===== config.mk =====
export PLATFORM = asap7
export DESIGN_NAME = mul_share_arb
export DESIGN_NICKNAME = d
export VERILOG_FILES = /design/src/rtl/mul_share_arb_pkg.sv /design/src/rtl/mul_rr_pick.sv /design/src/rtl/mul_share_arb.sv
export SDC_FILE = /design/constraint.sdc
export NUM_CORES = 1
export LEC_CHECK = 0
export ABC_AREA = 1
export CORE_UTILIZATION = 65
export CORNER = TC
export CTS_BUF_LIST = BUFx8_ASAP7_75t_R
export DETAILED_ROUTE_END_ITERATION = 8
export DONT_BUFFER_PORTS = 1
export PLACE_DENSITY = 0.83
export SYNTH_ARGS = -nofsm -noshare
export SYNTH_HDL_FRONTEND = slang
export SYNTH_SLANG_ARGS = --single-unit

===== constraint.sdc =====
# times in ps, capacitances in fF
create_clock -name clk -period 850 [get_ports clk]
set_input_delay 170 -clock clk [delete_from_list [all_inputs] [get_ports clk]]
set_output_delay 170 -clock clk [all_outputs]
set_load 1 [all_outputs]

===== src/rtl/mul_share_arb_pkg.sv =====
// mul_share_arb_pkg
//   Shared definitions for the multiplier-sharing arbiter:
//   - round-robin pointer reset value
//   - per-requester slot state encoding
//   - tag record carried alongside each multiplier operation
//   - corner_fix(): widens a sign-extended product and repairs the
//     most-negative x most-negative case that the multiplier cannot represent
package mul_share_arb_pkg;

    localparam int RR_PTR_RST = 0;
    localparam int IDW_MAX    = 3;     // up to 8 requesters
    localparam int PW_MAX     = 32;    // up to 16-bit operands

    typedef enum logic [1:0] {
        SLOT_IDLE     = 2'd0,
        SLOT_INFLIGHT = 2'd1,
        SLOT_DONE     = 2'd2
    } slot_state_e;

    typedef struct packed {
        logic               valid;
        logic [IDW_MAX-1:0] id;
        logic               corner;
    } tag_t;

    // p_sext is the multiplier output already sign-extended to PW_MAX bits.
    // The only product that overflows 2W-1 bits is (-2^(W-1))^2 = 2^(2W-2).
    function automatic logic [PW_MAX-1:0] corner_fix(input logic [PW_MAX-1:0] p_sext,
                                                     input logic              corner,
                                                     input int unsigned       w);
        if (corner)
            corner_fix = PW_MAX'(1) << (2 * w - 2);
        else
            corner_fix = p_sext;
    endfunction

endpackage


===== src/rtl/mul_rr_pick.sv =====
// mul_rr_pick
//   Combinational round-robin picker. Searches upward from ptr with
//   wrap-around and grants the first eligible requester.
// Ports:
//   eligible  : per-requester eligibility
//   ptr       : index where the search starts
//   grant     : one-hot grant (zero when nobody is eligible)
//   grant_idx : index of the granted requester (0 when none)
//   any_grant : a grant was made
module mul_rr_pick #(
    parameter int NREQ = 4,
    parameter int IDW  = 2
) (
    input  logic [NREQ-1:0] eligible,
    input  logic [IDW-1:0]  ptr,
    output logic [NREQ-1:0] grant,
    output logic [IDW-1:0]  grant_idx,
    output logic            any_grant
);

    always_comb begin
        int idx;
        grant     = '0;
        grant_idx = '0;
        any_grant = 1'b0;
        idx       = 0;
        for (int off = 0; off < NREQ; off++) begin
            idx = int'(ptr) + off;
            if (idx >= NREQ)
                idx = idx - NREQ;
            if (!any_grant && eligible[idx]) begin
                any_grant      = 1'b1;
                grant_idx      = IDW'(idx);
                grant[idx]     = 1'b1;
            end
        end
    end

endmodule


===== src/rtl/mul_share_arb.sv =====
// mul_share_arb
//   Shares one registered signed W x W multiplier (LAT cycles, 2W-1 bit
//   product) among NREQ requesters. Issues at most one operation per cycle
//   in round-robin order, tags each operation with its requester id, and
//   steers the returning product into that requester's one-entry result
//   buffer, widened to 2W bits with the most-negative-squared corner fixed.
//
//   Slot FSM (one per requester):
//     state         | meaning
//     SLOT_IDLE     | no operation outstanding, may be granted
//     SLOT_INFLIGHT | operation issued, tag travelling through the pipeline
//     SLOT_DONE     | result buffered, rsp_valid high until consumed
//
// Ports:
//   clk, rst            : clock, asynchronous active-high reset
//   req_valid/req_ready : operand channel per requester (ready = grant)
//   req_a, req_b        : packed signed operands, W bits per requester
//   rsp_valid/rsp_ready : result channel per requester
//   rsp_p               : packed signed products, 2W bits per requester
//   mul_a, mul_b, mul_en: shared multiplier operands and enable
//   mul_p               : shared multiplier product (2W-1 bits)
module mul_share_arb
    import mul_share_arb_pkg::*;
#(
    parameter int NREQ = 4,
    parameter int W    = 8,
    parameter int LAT  = 1
) (
    input  logic               clk,
    input  logic               rst,
    input  logic [NREQ-1:0]    req_valid,
    output logic [NREQ-1:0]    req_ready,
    input  logic [NREQ*W-1:0]  req_a,
    input  logic [NREQ*W-1:0]  req_b,
    output logic [NREQ-1:0]    rsp_valid,
    input  logic [NREQ-1:0]    rsp_ready,
    output logic [NREQ*2*W-1:0] rsp_p,
    output logic [W-1:0]       mul_a,
    output logic [W-1:0]       mul_b,
    output logic               mul_en,
    input  logic [2*W-2:0]     mul_p
);

    localparam int IDW = $clog2(NREQ);
    localparam int PW  = 2 * W;
    localparam logic [W-1:0] MOST_NEG = {1'b1, {(W-1){1'b0}}};

    slot_state_e       slot_q [NREQ];
    slot_state_e       slot_d [NREQ];
    logic [PW-1:0]     rsp_q  [NREQ];
    tag_t              tag_q  [LAT+1];
    logic [IDW-1:0]    ptr_q;

    logic [NREQ-1:0]   eligible;
    logic [NREQ-1:0]   grant;
    logic [IDW-1:0]    grant_idx;
    logic              any_grant;
    logic [W-1:0]      sel_a;
    logic [W-1:0]      sel_b;
    logic              sel_corner;
    logic              ret_valid;
    logic [IDW_MAX-1:0] ret_id;
    logic [PW_MAX-1:0] p_full;

    always_comb begin
        for (int i = 0; i < NREQ; i++)
            eligible[i] = req_valid[i] && (slot_q[i] == SLOT_IDLE);
    end

    mul_rr_pick #(
        .NREQ (NREQ),
        .IDW  (IDW)
    ) u_pick (
        .eligible  (eligible),
        .ptr       (ptr_q),
        .grant     (grant),
        .grant_idx (grant_idx),
        .any_grant (any_grant)
    );

    // Slot registers clear asynchronously, but the picker is combinational,
    // so gate the handshake to keep req_ready low for the whole reset.
    assign req_ready = grant & ~{NREQ{rst}};

    always_comb begin
        sel_a = '0;
        sel_b = '0;
        for (int i = 0; i < NREQ; i++) begin
            if (grant[i]) begin
                sel_a = req_a[i*W +: W];
                sel_b = req_b[i*W +: W];
            end
        end
        sel_corner = (sel_a == MOST_NEG) && (sel_b == MOST_NEG);
    end

    // Stage 0 is aligned with the mul_a/mul_b register; the multiplier
    // captures those on the following edge, so the product is valid when
    // the tag reaches stage LAT.
    assign ret_valid = tag_q[LAT].valid;
    assign ret_id    = tag_q[LAT].id;
    assign p_full    = corner_fix(PW_MAX'($signed(mul_p)), tag_q[LAT].corner, W);

    always_comb begin
        for (int i = 0; i < NREQ; i++) begin
            slot_d[i] = slot_q[i];
            case (slot_q[i])
                SLOT_IDLE:     if (grant[i]) slot_d[i] = SLOT_INFLIGHT;
                SLOT_INFLIGHT: if (ret_valid && ret_id == IDW_MAX'(i)) slot_d[i] = SLOT_DONE;
                SLOT_DONE:     if (rsp_ready[i]) slot_d[i] = SLOT_IDLE;
                default:       slot_d[i] = SLOT_IDLE;
            endcase
        end
    end

    always_ff @(posedge clk or posedge rst) begin
        if (rst) begin
            for (int i = 0; i < NREQ; i++) begin
                slot_q[i] <= SLOT_IDLE;
                rsp_q[i]  <= '0;
            end
            for (int k = 0; k <= LAT; k++)
                tag_q[k] <= '0;
            ptr_q  <= IDW'(RR_PTR_RST);
            mul_a  <= '0;
            mul_b  <= '0;
            mul_en <= 1'b0;
        end else begin
            mul_en <= 1'b1;
            for (int i = 0; i < NREQ; i++) begin
                slot_q[i] <= slot_d[i];
                if (ret_valid && ret_id == IDW_MAX'(i))
                    rsp_q[i] <= PW'(p_full);
            end
            tag_q[0].valid  <= any_grant;
            tag_q[0].id     <= IDW_MAX'(grant_idx);
            tag_q[0].corner <= sel_corner;
            for (int k = 1; k <= LAT; k++)
                tag_q[k] <= tag_q[k-1];
            if (any_grant) begin
                mul_a <= sel_a;
                mul_b <= sel_b;
                if (grant_idx == IDW'(NREQ - 1))
                    ptr_q <= '0;
                else
                    ptr_q <= IDW'(grant_idx + 1'b1);
            end
        end
    end

    for (genvar g = 0; g < NREQ; g++) begin : g_rsp
        assign rsp_valid[g]        = (slot_q[g] == SLOT_DONE);
        assign rsp_p[g*PW +: PW]   = rsp_q[g];
    end

endmodule

==> impl_metrics.yaml, run 1 <==
status:
  status: "completed"
floorplanning:
  die_w_um: 13.4
  core_um2: 125
  die_h_um: 13.4
  die_area_um2: 178
  start_util: 0.670
  fp-row-count: 41
  io_pins: 178
synth:
  yosysWarnings: 1
  synth_ff_type: "DFFASRHQNx1"
  synth_area_leaders: "DFFASRHQNx1 (45%), OAI21x1 (12%), INVx1 (8.0%)"
  avgSynthCellArea_um2: 0.130
  syn-cell-area_um2: 83.8
  synth_most_common_cell: "INVx1"
  synth_commonest_cells: "INVx1 (153), DFFASRHQNx1 (99), OAI21x1 (84), AO21x1 (71), AND3x1 (66)"
  synthArstFlopShare: 1.00
  ys_ff_latch: 99
  seq_area_frac_synth: 0.448
  synth_top_area_share: 0.448
  syn_inst: 644
  yosysUniqueCellTypes: 28
  synth_top_area_cell: "DFFASRHQNx1"
min_path:
  hold_path_depth: 1
  hp-start: "tag_q[9]"
  hold_end: "ret_valid"
  hp-class: "flop to flop"
grt:
  grt_pass1_wl_um: 2770
  grt_pass1_vias: 5427
  grtUsageTotal: 0.122
  grt_max_degree: 66
  overflow: 0
place:
  placed_area_um2: 88.2
  dpl.hpwl_um: 1330
  io_buffers: 0
  place_congestion: 0.570
critical_path:
  worstSetupEndpointType: "output pin"
  critPathRequiredTime_ps: 680
  cp.arrival_ps: 549
  r2r_end: "tag_q[5]"
  r2r_start: "ptr_q[0]"
  startpoint_type: "flop"
  cp_max_fo: 14
  crit_type: "flop to output pin"
  r2r_slack_ps: 266
  reg2reg_depth: 16
clock_network:
  htreeDepth: 3
  clk_pin_slew_ps: 18
  post_cts_resized: 0
  cts_buffers: 9
  cts_buffer_depth: 2
  cts_hold_buf: 0
  clock_latency_ps: 55
  cts_setup_buffers: 0
  cts_tree: "built"
  cts_root_buffer: "BUFx8"
  cts_sinks: 99
sta:
  hold_violations: 0
  drv_slew: 0
  setup_viol: 0
  slew_headroom: 0.428
  fmax_mhz: 1390
  worst_pin_slew_ps: 183
  fin_crit_sh: 0.846
  finalSetupTns_ps: 0
  fin_worst_skew_ps: 3.09
  post-route-min-period_ps: 719
  rsz0062_at_grt: "false"
routing:
  dr_total_vias: 5856
  via_per_inst: 7.16
  firstDrtPassIters: 3
  drc_errors: 0
  routedWlPerCell_um: 2.13
  wirelength_um: 1740
  drt-initial-drc-count: 109
  final_antenna_net_count: 0
finish:
  diodes: 0
  finalInstanceArea_um2: 90.5
  drive_above_1_share: 0.0679
  syn_to_final_growth_pct: 8.01
  nets: 820
flow_run:
  maxCapViolations: 0
[layout make-up]
cell class	count	area, um^2
multi-input combinational	362	36.7
clock buffer	11	1.92
timing repair buffer	3	0.262
fill	671	34.5
clock inverter	5	0.335
tap	82	2.39
tie	100	4.37
sequential	99	37.5
inverter	156	7.00
[worst max-delay path by stage]
stage | from | end | slack (ps) | cells after the start
floorplan | rst | req_ready[1] | 152 | 2
global placement | req_valid[3] | req_ready[1] | 189 | 10
detailed placement | req_valid[3] | req_ready[1] | 185 | 10
CTS | ptr_q[0] | req_ready[1] | 134 | 10
global route | ptr_q[0] | req_ready[1] | 113 | 10
finish | ptr_q[0] | req_ready[1] | 131 | 10
[stage by stage]
stage                     hold slack (ps)  worst slack (ps)  instances  utilization
after CTS                            44.3               134        818        0.724
after global routing                 45.9               113        818        0.724
after floorplan                      46.6               152        743            -
final                                44.1               131        818        0.724
after global placement               46.8               189        802        0.706
after detailed placement             47.0               185        802        0.706
[flip-flops by register name, summed over array words and instances, names as in the netlist]
| signal | flops |
|---|---|
| tag_q | 5 |
| mul_en | 1 |
| ret_valid | 1 |
| slot_q | 8 |
| ret_id | 2 |
| rsp_p | 64 |
| ptr_q | 2 |
| mul_a | 8 |
| mul_b | 8 |
[cells in the final DEF (no fill, tap or decap)]
| cell type | instances |
|---|---|
| XNOR2x2 | 1 |
| OA21x2 | 5 |
| OAI21x1 | 84 |
| INVx2 | 3 |
| OR3x1 | 2 |
| NAND3x1 | 7 |
| NOR3x1 | 5 |
| INVx3 | 3 |
| INVx5 | 1 |
| DFFASRHQNx1 | 99 |
| AO22x1 | 1 |
| AND2x2 | 8 |
| AO32x1 | 3 |
| AOI21x1 | 19 |
| NOR2x1 | 40 |
| AO21x1 | 71 |
| NOR2x2 | 4 |
| NAND2x1 | 35 |
| AND3x1 | 66 |
| TIEHIx1 | 100 |
| BUFx3 | 3 |
| NAND2x2 | 10 |
| INVx1 | 153 |
| AND4x1 | 1 |
| INVx8 | 1 |
| BUFx8 | 11 |
[kinds of logic (layout without fill, tap and decap cells)]
kind of cell | Yosys count | count (layout) | synth area share
flops | 99 | 99 | 0.448
buf+inv | 182 | 175 | 0.114
other cells | 1 | 100 | 0.000522
compound gates | 183 | 183 | 0.229
simple gates | 178 | 178 | 0.206
xor+xnor | 1 | 1 | 0.00191
[layer usage]
metal / GRT usage / share of wire / wire length, um
M7: 0 / 0 / 0
M2: 0.259 / 0.30 / 517
M5: 0.0406 / 0.050 / 87
M6: 0 / 0 / 0
M4: 0.0550 / 0.17 / 300
M3: 0.246 / 0.48 / 838
[critical path, stage by stage (launching register included)]
cell and delay [ps]:
DFFASRHQNx1 131, XNOR2x2 60, INVx3 16, AOI21x1 31
NOR2x2 31, NOR2x2 23, NAND2x1 17, NOR2x1 78
INVx2 33, NAND2x1 37, AND2x2 30
Power of run 1 is left out: the tool's default activity adds up to more than one toggle a clock period on the data nets, which glitch-free logic cannot reach.
==> inputs of run 2 (changes only) <==
--- a/config.mk
+++ b/config.mk
@@ -5,7 +5,7 @@
 export SDC_FILE = /design/constraint.sdc
 export NUM_CORES = 1
 export LEC_CHECK = 0
-export ABC_AREA = 1
+export ABC_AREA = 0
 export CORE_UTILIZATION = 65
 export CORNER = TC
 export CTS_BUF_LIST = BUFx8_ASAP7_75t_R
==> constraint.sdc (replaced) <==
# times in ps, capacitances in fF
create_clock -name clk -period 700 [get_ports clk]
set_input_delay 140 -clock clk [delete_from_list [all_inputs] [get_ports clk]]
set_output_delay 140 -clock clk [all_outputs]
set_load 1 [all_outputs]
==> run 2 against run 1 <==
- hold slack gained 1.3 ps
- die area shrank 14%
- wire length down 19%
- synthesized area fell by 16%
- synthesized cell count down 26%
- first-iteration DRC count is 58% higher
- clock skew is 0.66 ps higher
- utilization rose by 0.69 points
- clock-buffer cell count stayed put
- via count decreased by 22%
- setup slack better by 140 ps
- design area is 14% lower
- highest routed layer unchanged
==> impl_metrics.yaml, run 2 <==
floorplanning:
  die_w_um: 12.4
  core_um2: 106
  start_util: 0.662
  fp-row-count: 38
  die_area_um2: 153
  die_h_um: 12.4
  io_pins: 178
finish:
  final_common_cell: "INVx1"
  fillers: 560
  diodes: 0
  drive_above_1_share: 0.223
  syn_to_final_growth_pct: 10.4
  largest_register_ffs: 64
  nets: 658
  most-common-layout-cells: "INVx1 (104), TIEHIx1 (100), DFFASRHQNx1 (99)"
  post-route-util: 0.731
synth:
  synth_top_area_cell: "DFFASRHQNx1"
  synth_commonest_cells: "INVx1 (102), DFFASRHQNx1 (99), AND2x2 (69), AO21x1 (57), OA21x2 (21)"
  syn-cell-area_um2: 70.1
  synth_area_leaders: "DFFASRHQNx1 (54%), AND2x2 (8.6%), AO21x1 (7.1%)"
  synth_compound_area_frac: 0.211
  synth_top_area_share: 0.535
  synth_adder_area_share: 0
  yosysUniqueCellTypes: 37
  avgSynthCellArea_um2: 0.148
  synthSimpleGateAreaFrac: 0.165
  syn_inst: 475
  yosysWarnings: 1
  synthArstFlopShare: 1.00
  synth_comb_area_leader: "compound AO/OA/AOI/OAI gates"
  synth_most_common_cell: "INVx1"
  synth_ff_type: "DFFASRHQNx1"
  seq_area_frac_synth: 0.535
  ys_ff_latch: 99
  synth_xor_area_frac: 0
critical_path:
  crit_path_frequent_cell: "AND2x2"
  r2r_start: "slot_q[1]"
  critical_path.cell_chain: "AND3x4, AND2x2, AO32x2, AND2x2"
  slowest_delay_ps: 78
  critPathRequiredTime_ps: 560
  worstSetupEndpointType: "output pin"
  cp_max_fo: 18
  cp_slowest_cell: "DFFASRHQNx1"
  crit_start: "slot_q[6]"
  crit_type: "flop to output pin"
  r2r_slack_ps: 320
  startpoint_type: "flop"
  cp.arrival_ps: 290
clock_network:
  clk_pin_slew_ps: 17
  cts_root_buffer: "BUFx8"
  cts_hold_buf: 0
  cts_tree: "built"
  cts_setup_buffers: 0
  post_cts_resized: 0
  cts_buffer_depth: 2
  htreeDepth: 3
  clock_latency_ps: 54
  cts_sinks: 99
  cts_buffers: 9
sta:
  rsz0062_at_grt: "false"
  fmax_mhz: 2330
  finalSetupTns_ps: 0
  drv_slew: 0
  hold_violations: 0
  slew_headroom: 0.463
  worst_pin_slew_ps: 172
  post-route-min-period_ps: 430
  holdWs_ps: 45.4
  fin_worst_skew_ps: 3.75
  fin_crit_sh: 0.614
  setup_viol: 0
routing:
  routedWlPerCell_um: 2.18
  firstDrtPassIters: 4
  wirelength_um: 1420
  via_per_inst: 7.02
  drt-initial-drc-count: 172
  drc_errors: 0
  dr_total_vias: 4560
  final_antenna_net_count: 0
flow_run:
  maxCapViolations: 0
grt:
  grt_pass1_wl_um: 2210
  grt_pass1_vias: 4379
  grtUsageTotal: 0.114
  overflow: 0
  grt_max_degree: 55
place:
  dpl.hpwl_um: 1070
  io_buffers: 0
  place_congestion: 0.566
power:
  peakVddDrop_uv: 4090
  power_density_nw_per_um2: 10300
  p_leak_nw: 45.9
status:
  status: "completed"
min_path:
  hp-start: "tag_q[9]"
  hp-class: "flop to flop"
==> run 2: cell types whose count changed after synthesis, moves of 10 or more <==
cell and change:
AOI21x1 -14, AND2x2 +61, AO22x1 +13, OA21x2 +16, AO21x1 -14, NOR2x1 -35, OAI21x1 -74, NAND2x1 -16
AND3x1 -59, NAND2x2 -10, INVx1 -51
==> run 2: through the flow <==
| stage | power (mW) | area [um^2] | cells | setup WS (ps) |
|---|---|---|---|---|
| final | 0.799 | 77.4 | 650 | 270 |
| after detailed placement | 0.696 | 75.2 | 634 | 273 |
| after global placement | 0.690 | 75.2 | 634 | 277 |
| after floorplan | 0.666 | 74.4 | 574 | 32.0 |
| after global routing | 0.830 | 77.4 | 650 | 263 |
| after CTS | 0.801 | 77.4 | 650 | 273 |
==> run 2: cell families (layout without fill, tap and decap cells) <==
kind of cell | after synthesis | after routing
AO/OA/AOI/OAI | 132 | 132
buffers and inverters | 121 | 121
flip-flops | 99 | 99
other | 1 | 100
AND/OR/NAND/NOR | 122 | 122
==> run 2: critical path, delay by kind of cell, from the launching register on <==
family          cells  cell delay (ps)
simple gates        3               98
flops               1               78
compound gates      1               55
==> run 2: path summary, 6_finish.rpt <==
check | endpoint | cells after the start
hold reg to reg | ret_valid | 1
min in group asynchronous | mul_a[2] | 1
hold / removal | ret_valid | 1
setup / recovery | req_ready[0] | 4
setup reg to reg | tag_q[5] | 9
max in group asynchronous | rsp_p[0] | 2
==> run 2: routing by layer <==
metal  track usage  wire (um)  part of all wire
M4          0.0545        238              0.17
M3           0.235        671              0.47
M5          0.0367         69             0.049
M2           0.236        436              0.31
M7               0          0                 0
M6               0          0                 0
==> run 2: report_power, final <==
| group | switching [mW] | internal (mW) |
|---|---|---|
| Sequential | 0.0449 | 0.281 |
| Clock | 0.0520 | 0.0548 |
| Combinational | 0.202 | 0.164 |
==> run 2: area by class of cell <==
cell class | count | area [um^2] | area share
clock inverters | 5 | 0.248 | 0.00320
inverters | 103 | 4.56 | 0.0590
repair buffers | 2 | 0.175 | 0.00226
tie cells | 100 | 4.37 | 0.0565
clock buffers | 11 | 1.92 | 0.0249
well taps | 76 | 2.22 | 0.0286
multi-input cells | 254 | 26.3 | 0.340
flip-flops and latches | 99 | 37.5 | 0.485
Note: power is estimated with default switching activity, not from simulation.
==> inputs of run 3 (changes only) <==
==> constraint.sdc (replaced) <==
# times in ps, capacitances in fF
create_clock -name clk -period 400 [get_ports clk]
set_input_delay 80 -clock clk [delete_from_list [all_inputs] [get_ports clk]]
set_output_delay 80 -clock clk [all_outputs]
set_load 1 [all_outputs]
==> run 3 against run 2 <==
- sequential cell count unchanged
- setup slack worse by 250 ps
- total power grew 73%
- clock-buffer cell count down 2
- design area decreased by 0.21%
- critical path type is now flop to flop
- critical endpoint is now tag_q[5]
- largest cell class unchanged
- highest routed layer unchanged
==> impl_metrics.yaml, run 3 (synthesized netlist as in run 2, its figures left out) <==
place:
  place_inst: 635
  place_congestion: 0.574
  io_buffers: 0
  dpl.hpwl_um: 1100
  dp_slack_ps: 29.4
clock_network:
  cts_tree: "built"
  cts_root_buffer: "BUFx8"
  cts_sinks: 99
  cts_buffers: 9
  cts_buffer_depth: 2
  cts_hold_buf: 0
  post_cts_resized: 0
  clock_latency_ps: 54
  clk_pin_slew_ps: 18
  cts_setup_buffers: 0
  htreeDepth: 3
finish:
  multi_input_area_um2: 26.3
  final-seq-area_um2: 37.5
  fin_cells: 651
  diodes: 0
  drive_above_1_share: 0.223
  final_common_cell: "INVx1"
  most-common-layout-cells: "INVx1 (105), TIEHIx1 (100), DFFASRHQNx1 (99)"
  fillers: 561
  nets: 659
  largest_register_ffs: 64
  syn_to_final_growth_pct: 10.1
sta:
  setup_slack_ps: 23.7
  drv_slew: 0
  slew_headroom: 0.506
  post-route-min-period_ps: 376
  finalSetupTns_ps: 0
  setup_viol: 0
  worst_pin_slew_ps: 158
  hold_violations: 0
  fin_crit_sh: 0.941
  rsz0062_at_grt: "false"
  holdWs_ps: 10.7
  fmax_mhz: 2660
  fin_worst_skew_ps: 3.70
critical_path:
  r2r_start: "slot_q[1]"
  crit_start: "slot_q[1]"
  worstSetupEndpointType: "flop"
  crit_path_end: "tag_q[5]"
  startpoint_type: "flop"
  critical_path.cell_chain: "NAND3x2, AO221x1, AO21x2, INVx3, AND2x4, AOI221x1, AND4x1, AND4x1, AND3x2"
  cp.arrival_ps: 412
  r2r_slack_ps: 24
  critPathRequiredTime_ps: 436
  slowest_delay_ps: 84
  crit_path_frequent_cell: "AND4x1"
  crit_type: "flop to flop"
  reg2reg_depth: 9
  cp_max_fo: 16
  cp_slowest_cell: "DFFASRHQNx1"
  r2r_end: "tag_q[5]"
floorplanning:
  start_util: 0.662
  die_area_um2: 153
  core_um2: 106
  die_h_um: 12.4
  die_w_um: 12.4
  io_pins: 178
  fp-row-count: 38
routing:
  wirelength_um: 1440
  drt-initial-drc-count: 145
  dr_total_vias: 4638
  final_antenna_net_count: 0
  via_per_inst: 7.12
  drc_errors: 0
  firstDrtPassIters: 4
  routedWlPerCell_um: 2.21
grt:
  overflow: 0
  grt_pass1_wl_um: 2230
  grt_pass1_vias: 4393
  grtUsageTotal: 0.115
  grt_max_degree: 54
power:
  p_leak_nw: 45.6
  power_density_nw_per_um2: 17900
  peakVddDrop_uv: 6670
status:
  status: "completed"
min_path:
  hp-class: "primary input to async pin"
flow_run:
  maxCapViolations: 0
-- run 3: worst min path at each step --
stage          startpoint   endpoint  cells after the start
5_1_grt               rst   mul_b[4]                      1
6_report              rst   ptr_q[0]                      1
3_3_place_gp     tag_q[5]   tag_q[0]                      1
3_5_place_dp     tag_q[5]   tag_q[0]                      1
2_1_floorplan    tag_q[6]  ret_id[0]                      1
4_1_cts               rst   ptr_q[0]                      1
-- run 3: layout make-up --
class,count,area share
Clock inverter,7,0.00453
Inverter,103,0.0591
Tap cell,76,0.0287
Multi-Input combinational cell,254,0.341
Clock buffer,9,0.0204
Timing Repair Buffer,3,0.00340
Tie cell,100,0.0567
Sequential cell,99,0.486
-- run 3: metal layers --
| metal | wire (um) | track usage | vias up | part of all wire |
|---|---|---|---|---|
| M1 | - | - | 1623 | - |
| M2 | 417 | 0.236 | 2490 | 0.29 |
| M3 | 689 | 0.236 | 439 | 0.48 |
| M4 | 250 | 0.0574 | 86 | 0.17 |
| M5 | 80 | 0.0389 | 0 | 0.056 |
| M6 | 0 | 0 | 0 | 0 |
| M7 | 0 | 0 | - | 0 |
-- run 3: power breakdown --
group	switching [mW]	internal, mW
combinational	0.355	0.287
clock	0.0918	0.0804
sequential	0.0779	0.491
-- run 3: critical path, delay by kind of cell, from the launching register on --
family / cells / cell delay [ps]
AO/OA/AOI/OAI: 3 / 96
buffers and inverters: 1 / 11
AND/OR/NAND/NOR: 5 / 161
flip-flops: 1 / 84
-- run 3: through the flow --
| step | cell area, um^2 | util | total power, mW |
|---|---|---|---|
| after floorplan | 74.4 | - | 1.16 |
| after global placement | 75.3 | 0.711 | 1.21 |
| after detailed placement | 75.3 | 0.711 | 1.22 |
| after CTS | 77.2 | 0.730 | 1.39 |
| after global routing | 77.2 | 0.730 | 1.44 |
| final | 77.2 | 0.730 | 1.38 |
